### src/rtl/addsub_ctrl_if.sv
// Handshake and control-word bundle between a sequencer client and addsub_ctrl.
// The master side requests sequences; the slave side emits the datapath control word and status.
interface addsub_ctrl_if;
    localparam int unsigned OP_W  = 3;
    localparam int unsigned CNT_W = 4;
    localparam int unsigned E_W   = 5;

    logic             start;
    logic             mode;
    logic [OP_W-1:0]  op;
    logic [CNT_W-1:0] count;
    logic [E_W-1:0]   e;
    logic             busy;
    logic             done;

    modport master (output start, mode, op, count, input e, busy, done);
    modport slave  (input start, mode, op, count, output e, busy, done);
endinterface

### src/rtl/addsub_ctrl.sv
// Add/subtract sequencer: steps an accumulator datapath through a four-term
// sequence or a counted repeat, emitting the control word {ec, ebd, ea, er, emode}.
module addsub_ctrl (
    input  logic         clock,
    input  logic         reset,
    addsub_ctrl_if.slave bus
);
    localparam int unsigned OP_W  = 3;
    localparam int unsigned CNT_W = 4;
    localparam int unsigned E_W   = 5;
    localparam int unsigned OUT_W = E_W + 2;

    typedef enum logic [2:0] {
        IDLE,
        LOAD,
        TERM_B,
        TERM_C,
        TERM_D,
        REPEAT,
        FINISH
    } state_t;

    state_t             state;
    state_t             nxt;
    logic               mode_q;
    logic [OP_W-1:0]    op_q;
    logic [CNT_W-1:0]   count_q;
    logic [CNT_W-1:0]   cnt;
    logic [E_W-1:0]     e_q;
    logic               busy_q;
    logic               done_q;

    // Moore decode of {e, busy, done} for a given state.
    function automatic logic [OUT_W-1:0] moore(input state_t s, input logic [OP_W-1:0] o);
        logic [OUT_W-1:0] w;
        w = '0;
        case (s)
            LOAD:    w = {5'b00010, 1'b1, 1'b0};
            TERM_B:  w = {1'b0, 1'b0, 1'b1, 1'b1, o[0], 1'b1, 1'b0};
            TERM_C:  w = {1'b1, 1'b0, 1'b1, 1'b1, o[1], 1'b1, 1'b0};
            TERM_D:  w = {1'b0, 1'b1, 1'b1, 1'b1, o[2], 1'b1, 1'b0};
            REPEAT:  w = {1'b0, 1'b0, 1'b1, 1'b1, o[0], 1'b1, 1'b0};
            FINISH:  w = {5'b00000, 1'b0, 1'b1};
            default: w = '0;
        endcase
        return w;
    endfunction

    always_comb begin
        nxt = state;
        case (state)
            IDLE:    nxt = bus.start ? LOAD : IDLE;
            LOAD: begin
                if (!mode_q)
                    nxt = TERM_B;
                else if (count_q != '0)
                    nxt = REPEAT;
                else
                    nxt = FINISH;
            end
            TERM_B:  nxt = TERM_C;
            TERM_C:  nxt = TERM_D;
            TERM_D:  nxt = FINISH;
            // cnt holds the REPEAT cycles left including the current one
            REPEAT:  nxt = (cnt == CNT_W'(1)) ? FINISH : REPEAT;
            FINISH:  nxt = IDLE;
            default: nxt = IDLE;
        endcase
    end

    always_ff @(posedge clock) begin
        if (reset) begin
            state   <= IDLE;
            mode_q  <= 1'b0;
            op_q    <= '0;
            count_q <= '0;
            cnt     <= '0;
            e_q     <= '0;
            busy_q  <= 1'b0;
            done_q  <= 1'b0;
        end else begin
            state <= nxt;
            {e_q, busy_q, done_q} <= moore(nxt, op_q);
            if (state == IDLE && bus.start) begin
                mode_q  <= bus.mode;
                op_q    <= bus.op;
                count_q <= bus.count;
            end
            if (state == LOAD)
                cnt <= count_q;
            else if (state == REPEAT)
                cnt <= cnt - CNT_W'(1);
        end
    end

    assign bus.e    = e_q;
    assign bus.busy = busy_q;
    assign bus.done = done_q;
endmodule
### src/flat_wrapper.sv
// flat-port wrapper written by rule: the top's interface ports become plain ports
module addsub_ctrl_flat 
  (clock, reset, bus_start, bus_mode, bus_op, bus_count, bus_e, bus_busy, bus_done);
  addsub_ctrl_if bus_i ();
  input  logic clock;
  input  logic reset;
  input wire logic [$bits(bus_i.start)-1:0] bus_start;
  input wire logic [$bits(bus_i.mode)-1:0] bus_mode;
  input wire logic [$bits(bus_i.op)-1:0] bus_op;
  input wire logic [$bits(bus_i.count)-1:0] bus_count;
  output wire logic [$bits(bus_i.e)-1:0] bus_e;
  output wire logic [$bits(bus_i.busy)-1:0] bus_busy;
  output wire logic [$bits(bus_i.done)-1:0] bus_done;
  assign bus_i.start = bus_start;
  assign bus_i.mode = bus_mode;
  assign bus_i.op = bus_op;
  assign bus_i.count = bus_count;
  assign bus_e = bus_i.e;
  assign bus_busy = bus_i.busy;
  assign bus_done = bus_i.done;
  addsub_ctrl u_core (.clock(clock), .reset(reset), .bus(bus_i));
endmodule
### config.mk
export PLATFORM = ihp-sg13g2
export DESIGN_NAME = addsub_ctrl_flat
export DESIGN_NICKNAME = d
export VERILOG_FILES = /design/src/rtl/addsub_ctrl_if.sv /design/src/rtl/addsub_ctrl.sv /design/src/flat_wrapper.sv
export SDC_FILE = /design/constraint.sdc
export NUM_CORES = 1
export LEC_CHECK = 0
export BUFFER_PORTS_ARGS = -buffer_cell sg13g2_buf_2
export CAP_MARGIN = 30
export CORE_MARGIN = 25
export CORE_UTILIZATION = 50
export DETAILED_ROUTE_END_ITERATION = 8
export HOLD_SLACK_MARGIN = 0.1
export PLACE_DENSITY = 0.76
export SLEW_MARGIN = 20
export SYNTH_ARGS = -nofsm -noshare
export SYNTH_HDL_FRONTEND = slang
export SYNTH_SLANG_ARGS = --single-unit
export TNS_END_PERCENT = 20
### constraint.sdc
create_clock -name clock -period 0.8 [get_ports clock]
set_input_delay 0.12 -clock clock [delete_from_list [all_inputs] [get_ports clock]]
set_output_delay 0.12 -clock clock [all_outputs]
set_load 0.03 [all_outputs]
Yosys cells after proc, flatten, opt, wreduce, memory -nomap -nowiden:

Cells that the tools add are included.

* input port bits: 11
* memory bits (read-only): 0
* memories: 0
* RAM bits: 0
* latch bits: 0
* register bits after elaboration: 22
* output and inout port bits: 7
* logic and storage cells: 34

* shifts and indexed selects: 0
* equal/unequal tests: 12
* $lt $le $gt $ge: 0
* add/subtract/negate cells: 1
* mux-type cells: 8
* divide/modulo/power cells: 0
* reduce and logical (&&, ||, !) cells: 5
* bitwise logic cells: 0
* multiply operators: 0

Operator list (count)
* one-hot mux 7 bit (5 select lines): 1
* one-hot mux 3 bit (6 select lines): 1
* equality test 3 bit (second input constant): 5
* equality test 3 x 2 -> 1 bit (second input constant): 4
* two-way mux 4 bit: 2
* equality test 3 x 1 -> 1 bit (second input constant): 2
* equality test 4 x 1 -> 1 bit (second input constant): 1
* two-way mux 2 bit: 2
* nonzero test 4 bit: 1
* subtractor 4 x 1 -> 4 bit (second input constant): 1
* logical NOT 3 bit: 1
* two-way mux 3 bit: 1
* nonzero test 2 bit: 1
* OR reduction 2 bit: 1
* logical AND 1 bit: 1
* two-way mux 1 bit: 1

Longest topological paths before layout:

Gate-level depths: netlist of run 1.

* word-level depth: 7
* depth in mapped cells: 6
* mapped depth without buffers: 4

Worst setup path before layout of run 1:

Ideal clock, no wire load.

* path kind: register to register
* start: register u_core.state[0]
* end: register u_core.state[0]
* cell stages (with the launch flop): 5
* clock period less this slack: 0.795 ns
* path slack: 0.005 ns
* data required time: 0.674 ns
* setup time: 0.126 ns
* data arrival time: 0.668 ns
* path buffers: 1
* cells stage by stage: dfrbpq_1 > nor2b_2 > buf_8 > nand3_1 > a21oi_1

* longest elaborated chain between the ends: 2
* elaborated cells on any way between the ends: 7
* those cells by class: 5 x eq/ne; 1 x mux; 1 x reduce/logical

RTL lines
* start, declared: line addsub_ctrl.sv:23 `state_t state;`
* start signal, assigned: line addsub_ctrl.sv:82 `state <= nxt;`
* equality test 3 bit (tied with other cells): line addsub_ctrl.sv:51 `case (state)`
* one-hot mux 3 bit (6 select lines) (*): line addsub_ctrl.sv:51

Every way passes the cells marked *; elsewhere a longest branch is shown, timed or not.
A chain may end at the register's enable or synchronous reset.

Worst setup path in the final report of run 1:

Same ends and word-level chain as after synthesis.

==> results of run 1 <==
## registers in the layout, indices dropped and copies added (netlist names)
register / count
u_core.bus.e: 5
u_core.cnt: 4
u_core.count_q: 4
u_core.op_q: 3
u_core.state: 3
u_core.bus.done: 1
u_core.mode_q: 1
## critical path: stages, from the launching register on
cell	delay, ns
sg13g2_dfrbpq_2	0.21
sg13g2_nor2b_2	0.19
sg13g2_nand3_1	0.21
sg13g2_a21oi_1	0.11
## synth_stat cells, drive strengths merged
cell type | count | area [um^2]
a21oi | 17 | 154
nand3 | 4 | 36.3
nand4 | 1 | 10.9
nand2b | 2 | 18.1
or4 | 1 | 14.5
nor3 | 3 | 27.2
a22oi | 4 | 43.4
nor2 | 7 | 50.8
tiehi | 1 | 7.26
nand2 | 18 | 131
a21o | 3 | 38.1
and3 | 2 | 25.4
mux2 | 4 | 72.6
o21ai | 6 | 54.4
inv | 5 | 29.0
xnor2 | 1 | 14.5
a221oi | 1 | 14.5
dfrbpq | 21 | 1030
nor2b | 4 | 39.9
nor4 | 2 | 21.8
buf | 8 | 112
or2 | 2 | 18.1
## layer usage
layer / part of all wire, % / up-vias / global-route usage, %
Metal5: 0 / - / 0
Metal4: 1.6 / 0 / 0
Metal2: 56 / 402 / 10.2
Metal3: 43 / 8 / 5.98
Metal1: - / 530 / -
## cells by family (layout without fill, tap and decap cells)
family / Yosys count / in the layout
simple gates: 46 / 46
buf+inv: 13 / 61
other cells: 1 / 21
xor+xnor: 1 / 1
compound gates: 31 / 31
mux: 4 / 4
flops: 21 / 21
## through the flow
stage	cells	cell area (um^2)
global placement	166	2320
global route	185	2600
finish	185	2600
CTS	183	2550
detailed placement	166	2320
floorplan	137	2110
## report_power, final
group          internal, mW  switching, mW  total, mW
logic                 0.240          0.260      0.500
clock network         0.136          0.214      0.350
registers              1.55         0.0436       1.59
total                  1.92          0.518       2.44
## placed cells by master (no fill, tap or decap), types with 3 or more instances in the layout
cell type / instances
sg13g2_a21o_1: 3
sg13g2_a21oi_1: 15
sg13g2_a22oi_1: 4
sg13g2_buf_1: 16
sg13g2_buf_2: 26
sg13g2_dfrbpq_1: 16
sg13g2_dfrbpq_2: 5
sg13g2_dlygate4sd3_1: 9
sg13g2_inv_1: 7
sg13g2_mux2_1: 4
sg13g2_nand2_1: 15
sg13g2_nand2_2: 3
sg13g2_nand3_1: 4
sg13g2_nor2_1: 6
sg13g2_nor3_1: 3
sg13g2_o21ai_1: 6
sg13g2_tiehi: 21
## worst max-delay path by stage
stage,cells after the start,end,slack [ns],from
2_1_floorplan,4,u_core.state[0],0.005,u_core.state[0]
3_3_place_gp,4,u_core.bus.e[2],-0.02,u_core.state[2]
3_5_place_dp,4,u_core.state[0],-0.04,u_core.state[2]
4_1_cts,4,u_core.state[0],-0.03,u_core.count_q[0]
5_1_grt,3,u_core.bus.e[1],-0.10,u_core.state[0]
6_report,3,u_core.state[0],-0.04,u_core.state[0]
## cell type report
class	count	area (um^2)
Fill cell	180	1150
Multi-Input combinational cell	82	815
Inverter	5	29.0
Sequential cell	21	1040
Tie cell	21	152
Clock inverter	3	16.3
Timing Repair Buffer	48	501
Clock buffer	5	45.4
## repair_timing
| item | in CTS | in global routing |
|---|---|---|
| hold buffers | 9 | 0 |
| pin swaps | 7 | 3 |
| endpoints found under the setup margin | 18 | 18 |
| resized for setup | 8 | 8 |
| setup buffers | 0 | 2 |
| endpoints found under the hold margin | 9 | 0 |
==> results.yml, run 1 <==
outcome:
  outcome: "finished, violations left"
  failed_checks: "setup timing"
place:
  hpwlAfterDp_um: 2530
  port_buffers: 17
  finalWeightedCongestion: 0.471
  dpl_worst_slack_ns: -0.0417
min_path:
  worst_hold_path_type: "input port to flip-flop"
  worstHoldStart: "reset"
  min_delay_worst_endpoint: "u_core.bus.e[3]"
  worst_hold_path.num_cells: 3
sta:
  finalSetupViolations: 8
  unrepaired_setup_endpoints_after_global_routing: "yes"
  post_route_clock_period_utilization_pct: 105
  timing.max_slew.rel_slack_pct: 92.8
  fin_crit_ns: 0.838
  maxClockFrequency_mhz: 1190
  fin_setup_tns_ns: -0.153
  final-hold-violation-count: 0
  whs_ns: 0.166
  worstMarginPinSlew_ns: 0.181
  final.setup.worst_slack_ns: -0.0375
  fin_worst_skew_ns: 0.00249
  pins_over_their_fanout_limit: 0
  drv_slew: 0
logic_synthesis:
  largest_family_of_logic_cells_by_synthesized_area: "simple AND/OR/NAND/NOR gates"
  synth_simple_gate_area_share_pct: 20.1
  synthDistinctLibCells: 26
  fraction_of_the_mapped_netlist_area_in_compound_gates_pct: 15.5
  part_of_the_yosys_area_used_for_sequential_elements_pct: 52.4
  syn-instance-count: 117
  syn-mean-instance-area_um2: 16.8
  synthesis.area_um2: 1960
  register_bit_count_reported_by_yosys: 21
  ys_warn_count: 1
  synth_mux_area_share_pct: 3.70
  synth_xor_xnor_area_share_pct: 0.739
power:
  power.static_leakage_nw: 87.7
  power.density_nw_per_um2: 940
  power_mw: 2.44
  vdd_drop_max_mv: 6.94
clock_tree:
  cts-htree-levels: 2
  cts_max_path_buffers: 2
  clk_pin_slew_worst_setup_hold_paths_ns: 0.06
  cts_root_buffer: "sg13g2_buf_2"
  cts.sinks: 21
  worst_skew_pair.late_latency_ns: 0.19
  number_of_buffers_inserted_during_clock_tree_synthesis: 5
  tritoncts: "done"
floorplan:
  core_area_um2: 3740
  die_h_um: 113
  initial_utilization_pct: 52.4
  num_io_pins: 18
  num_tap_cells: 0
  dieWidth_um: 113
  placementRows: 16
  dieArea_um2: 12700
route:
  metal4WireLength_um: 55
  length_of_routed_metal3_wiring_um: 1440
  remaining_antenna_violation_count: 0
  totalWireLength_um: 3380
  avgViaCountPerCell: 5.08
  vias: 940
  drt_iter0_markers: 59
  wirelength_metal2_um: 1880
  number_of_detailed_route_iterations_in_the_first_pass: 4
  drc: 0
  route.detailed.wl_per_inst_um: 18.2
critical_path:
  cp.arrival_ns: 0.90
  reg2reg_slack_ns: -0.04
  timing.setup.critical_path_class: "flip-flop to flip-flop"
  worstReg2RegStart: "u_core.state[0]"
  setup.worst_path.end_class: "flip-flop"
  worst_setup_path_start_kind: "flip-flop"
  rr_worst_depth: 3
  path_max_fanout: 8
  reg2reg_to: "u_core.state[0]"
  worst_ep_required_time_ns: 0.87
cells_and_area:
  fin_util_pct: 69.3
  share_of_final_layout_standard_cells_stronger_than_drive_strength_1_pct: 22.7
  diodes: 0
  design.final.nets: 195
  area_growth_pct: 32.3
grt:
  grt_usage_pct: 3.91
  grt_antenna_before_repair: 0
  grt_first_pass_wirelength_um: 5440
  grt_max_degree: 9
  globalRoute.totalOverflow: 0
  grt_pass1_vias: 976
flow_run:
  max_cap_viol_count: 0
Power figures use the tool's default switching activity.
==> run 2, diff against run 1 <==
Settings changed: ABC_AREA from default to 1.
==> run 2 against run 1 <==
Net effect: the run still ends with setup timing unresolved; combinational power up 110%; fmax down 25%; final area up 16%; highest routed layer unchanged; sequential share of layout area down 5.6 points; count of clock-buffer cells in the layout unchanged; utilization up 9.2 points; via count up 33%; largest cell class unchanged; global-route usage up 1.3 points; critical endpoint is now u_core.bus.e[2].
==> results.yml, run 2 <==
critical_path:
  number_of_buffer_and_inverter_stages_on_the_critical_path: 2
  cp_slowest_stage_delay_ns: 0.24
  slowest_stage: "sg13g2_dfrbpq_2"
  worstReg2RegStart: "u_core.state[1]"
  critical_path.top_delay_family: "simple AND/OR/NAND/NOR gates"
  cp.arrival_ns: 1.20
  critical-path-top-cell-by-count: "sg13g2_nand2_1"
  timing.setup.critical_path_class: "flip-flop to flip-flop"
  reg2reg_slack_ns: -0.31
  critical_path_depth: 11
  worst_setup_path_start_kind: "flip-flop"
  cp_cell_sequence: "inv_4 > nand2_2 > nor2_1 > nand2_1 > nand2_1 > nor2_2 > nand2_1 > nand3_1 > buf_1 > nand2_2 > nor2b_2"
  path_max_fanout: 6
  cp-startpoint: "u_core.state[1]"
  reg2reg_to: "u_core.bus.e[2]"
  setup.worst_path.end_class: "flip-flop"
  worst_ep_required_time_ns: 0.89
  rr_worst_depth: 11
clock_tree:
  worst_skew_pair.late_latency_ns: 0.21
  clk_pin_slew_worst_setup_hold_paths_ns: 0.07
  number_of_buffers_inserted_during_clock_tree_synthesis: 5
  cts_max_path_buffers: 2
  tritoncts: "done"
  cts-htree-levels: 2
  cts_root_buffer: "sg13g2_buf_2"
  cts.sinks: 21
floorplan:
  die_h_um: 114
  num_io_pins: 18
  initial_utilization_pct: 53.3
  dieWidth_um: 114
  core_area_um2: 3830
  placementRows: 16
  dieArea_um2: 13000
  num_tap_cells: 0
min_path:
  worst_hold_path.num_cells: 3
  worstHoldStart: "bus_count[3]"
  worst_hold_path_type: "input port to flip-flop"
  min_delay_worst_endpoint: "u_core.count_q[3]"
power:
  power.density_nw_per_um2: 1030
  power.static_leakage_nw: 71.9
  vdd_drop_max_mv: 8.44
route:
  avgViaCountPerCell: 5.11
  route.detailed.wl_per_inst_um: 19.3
  drt_iter0_markers: 119
  number_of_detailed_route_iterations_in_the_first_pass: 4
  wirelength_metal2_um: 2640
  totalWireLength_um: 4720
  vias: 1248
  route.top_layer_used: "Metal4"
  length_of_routed_metal3_wiring_um: 1850
  remaining_antenna_violation_count: 0
  drc: 0
  metal4WireLength_um: 237
sta:
  fin_crit_ns: 1.11
  unrepaired_setup_endpoints_after_global_routing: "yes"
  worstMarginPinSlew_ns: 0.186
  whs_ns: 0.125
  finalSetupViolations: 20
  maxClockFrequency_mhz: 901
  timing.max_slew.rel_slack_pct: 92.6
  final.setup.worst_slack_ns: -0.310
  pins_over_their_fanout_limit: 0
  fin_setup_tns_ns: -3.56
  fin_worst_skew_ns: 0.0105
  drv_slew: 0
  post_route_clock_period_utilization_pct: 139
  final-hold-violation-count: 0
grt:
  grt_max_degree: 9
  grt_first_pass_wirelength_um: 7170
  globalRoute.totalOverflow: 0
  grt_antenna_before_repair: 0
  grt_usage_pct: 5.18
  grt_pass1_vias: 1190
flow_run:
  max_cap_viol_count: 0
logic_synthesis:
  yosys.cell_count.top_type: "sg13g2_nand2_1"
  synth_area_leaders: "sg13g2_dfrbpq_1 50%, sg13g2_nand2_1 8.2%, sg13g2_a21oi_1 6.7%"
  synth_top_flop_cell: "sg13g2_dfrbpq_1"
  synth_top_cells_by_count: "23 x sg13g2_nand2_1, 21 x sg13g2_dfrbpq_1, 15 x sg13g2_a21oi_1"
  synth_mux_area_share_pct: 0
  syn-mean-instance-area_um2: 14.6
  largest_family_of_logic_cells_by_synthesized_area: "simple AND/OR/NAND/NOR gates"
  synth_xor_xnor_area_share_pct: 0
  synth_top_cell_area_share_pct: 50.4
  ys_warn_count: 1
  synthesis.area_um2: 2040
  synth_largest_area_cell: "sg13g2_dfrbpq_1"
  register_bit_count_reported_by_yosys: 21
  syn-instance-count: 140
  fraction_of_the_mapped_netlist_area_in_compound_gates_pct: 15.2
  synth_simple_gate_area_share_pct: 27.3
  synthDistinctLibCells: 23
  part_of_the_yosys_area_used_for_sequential_elements_pct: 50.4
cells_and_area:
  largest_reg_flops: 5
  design.final.nets: 254
  share_of_final_layout_standard_cells_stronger_than_drive_strength_1_pct: 29.1
  diodes: 0
  layout_common_cells: "50 x sg13g2_buf_1, 26 x sg13g2_buf_2, 21 x sg13g2_tiehi, 17 x sg13g2_dfrbpq_1, 16 x sg13g2_nand2_1"
  filler_free_cell_count_of_the_finished_design: 244
  area_growth_pct: 47.3
  leading_cell_type_in_the_layout_fill_and_taps_excluded: "sg13g2_buf_1"
place:
  port_buffers: 17
  finalWeightedCongestion: 0.490
  hpwlAfterDp_um: 3310
  dpl_worst_slack_ns: -0.249
  dp_cells: 217
outcome:
  outcome: "finished, violations left"
  failed_checks: "setup timing"
run 2: changes by cell type after synthesis, sizes merged, moves of 3 or more:
cell | previous run | this run
a21o | 3 | 0
nand2 | 18 | 25
nor2 | 7 | 22
o21ai | 6 | 12
inv | 5 | 17
buf | 8 | 4
nor2b | 4 | 8
mux2 | 4 | 0
run 2: worst max path at each step:
stage	slack (ns)	end
2_1_floorplan	-0.14	u_core.bus.e[0]
3_3_place_gp	-0.21	u_core.bus.e[0]
3_5_place_dp	-0.25	u_core.bus.e[2]
4_1_cts	-0.27	u_core.bus.e[3]
5_1_grt	-0.40	u_core.bus.e[4]
6_report	-0.31	u_core.bus.e[2]
run 2: through the flow:
stage          total power, mW  utilization, %  area [um^2]
3_3_place_gp              2.49            69.7         2670
5_1_grt                   3.26            78.6         3010
3_5_place_dp              2.53            69.7         2670
6_report                  3.09            78.6         3010
2_1_floorplan             2.18               -         2200
4_1_cts                   2.97            74.6         2860
run 2: worst register-to-register path, stage delays in order (launching register included):
cell,delay (ns)
sg13g2_dfrbpq_2,0.24
sg13g2_inv_4,0.05
sg13g2_nand2_2,0.06
sg13g2_nor2_1,0.07
sg13g2_nand2_1,0.08
sg13g2_nand2_1,0.06
sg13g2_nor2_2,0.04
sg13g2_nand2_1,0.04
sg13g2_nand3_1,0.10
sg13g2_buf_1,0.10
sg13g2_nand2_2,0.04
sg13g2_nor2b_2,0.11
run 2: logic make-up after synthesis:
group | count (synthesis)
compound gates | 32
buf+inv | 21
flops | 21
other cells | 1
simple gates | 65
run 2: report_power, final:
| group | internal [mW] | switching (mW) | total (mW) |
|---|---|---|---|
| Clock | 0.136 | 0.244 | 0.380 |
| Sequential | 1.61 | 0.0669 | 1.68 |
| Combinational | 0.472 | 0.553 | 1.03 |
run 2: final cells by class:
| type | count | area (um^2) |
|---|---|---|
| clock buffers | 5 | 45.4 |
| clock inverters | 3 | 16.3 |
| fillers | 167 | 822 |
| inverters | 17 | 109 |
| multi-input cells | 97 | 947 |
| flip-flops and latches | 21 | 1040 |
| tie cells | 21 | 152 |
| repair buffers | 80 | 704 |
run 2: per-layer routing:
| metal | vias up | global-route usage [%] |
|---|---|---|
| Metal1 | 654 | - |
| Metal2 | 548 | 13.9 |
| Metal3 | 46 | 7.62 |
| Metal4 | 0 | 0 |
| Metal5 | - | 0 |
run 2: timing repair:
item,in CTS,in global routing
resized for setup,10,12
endpoints found under the setup margin,20,20
endpoints found under the hold margin,5,3
hold buffers,3,3
cloned,0,0
pin swaps,8,7
setup buffers,5,8
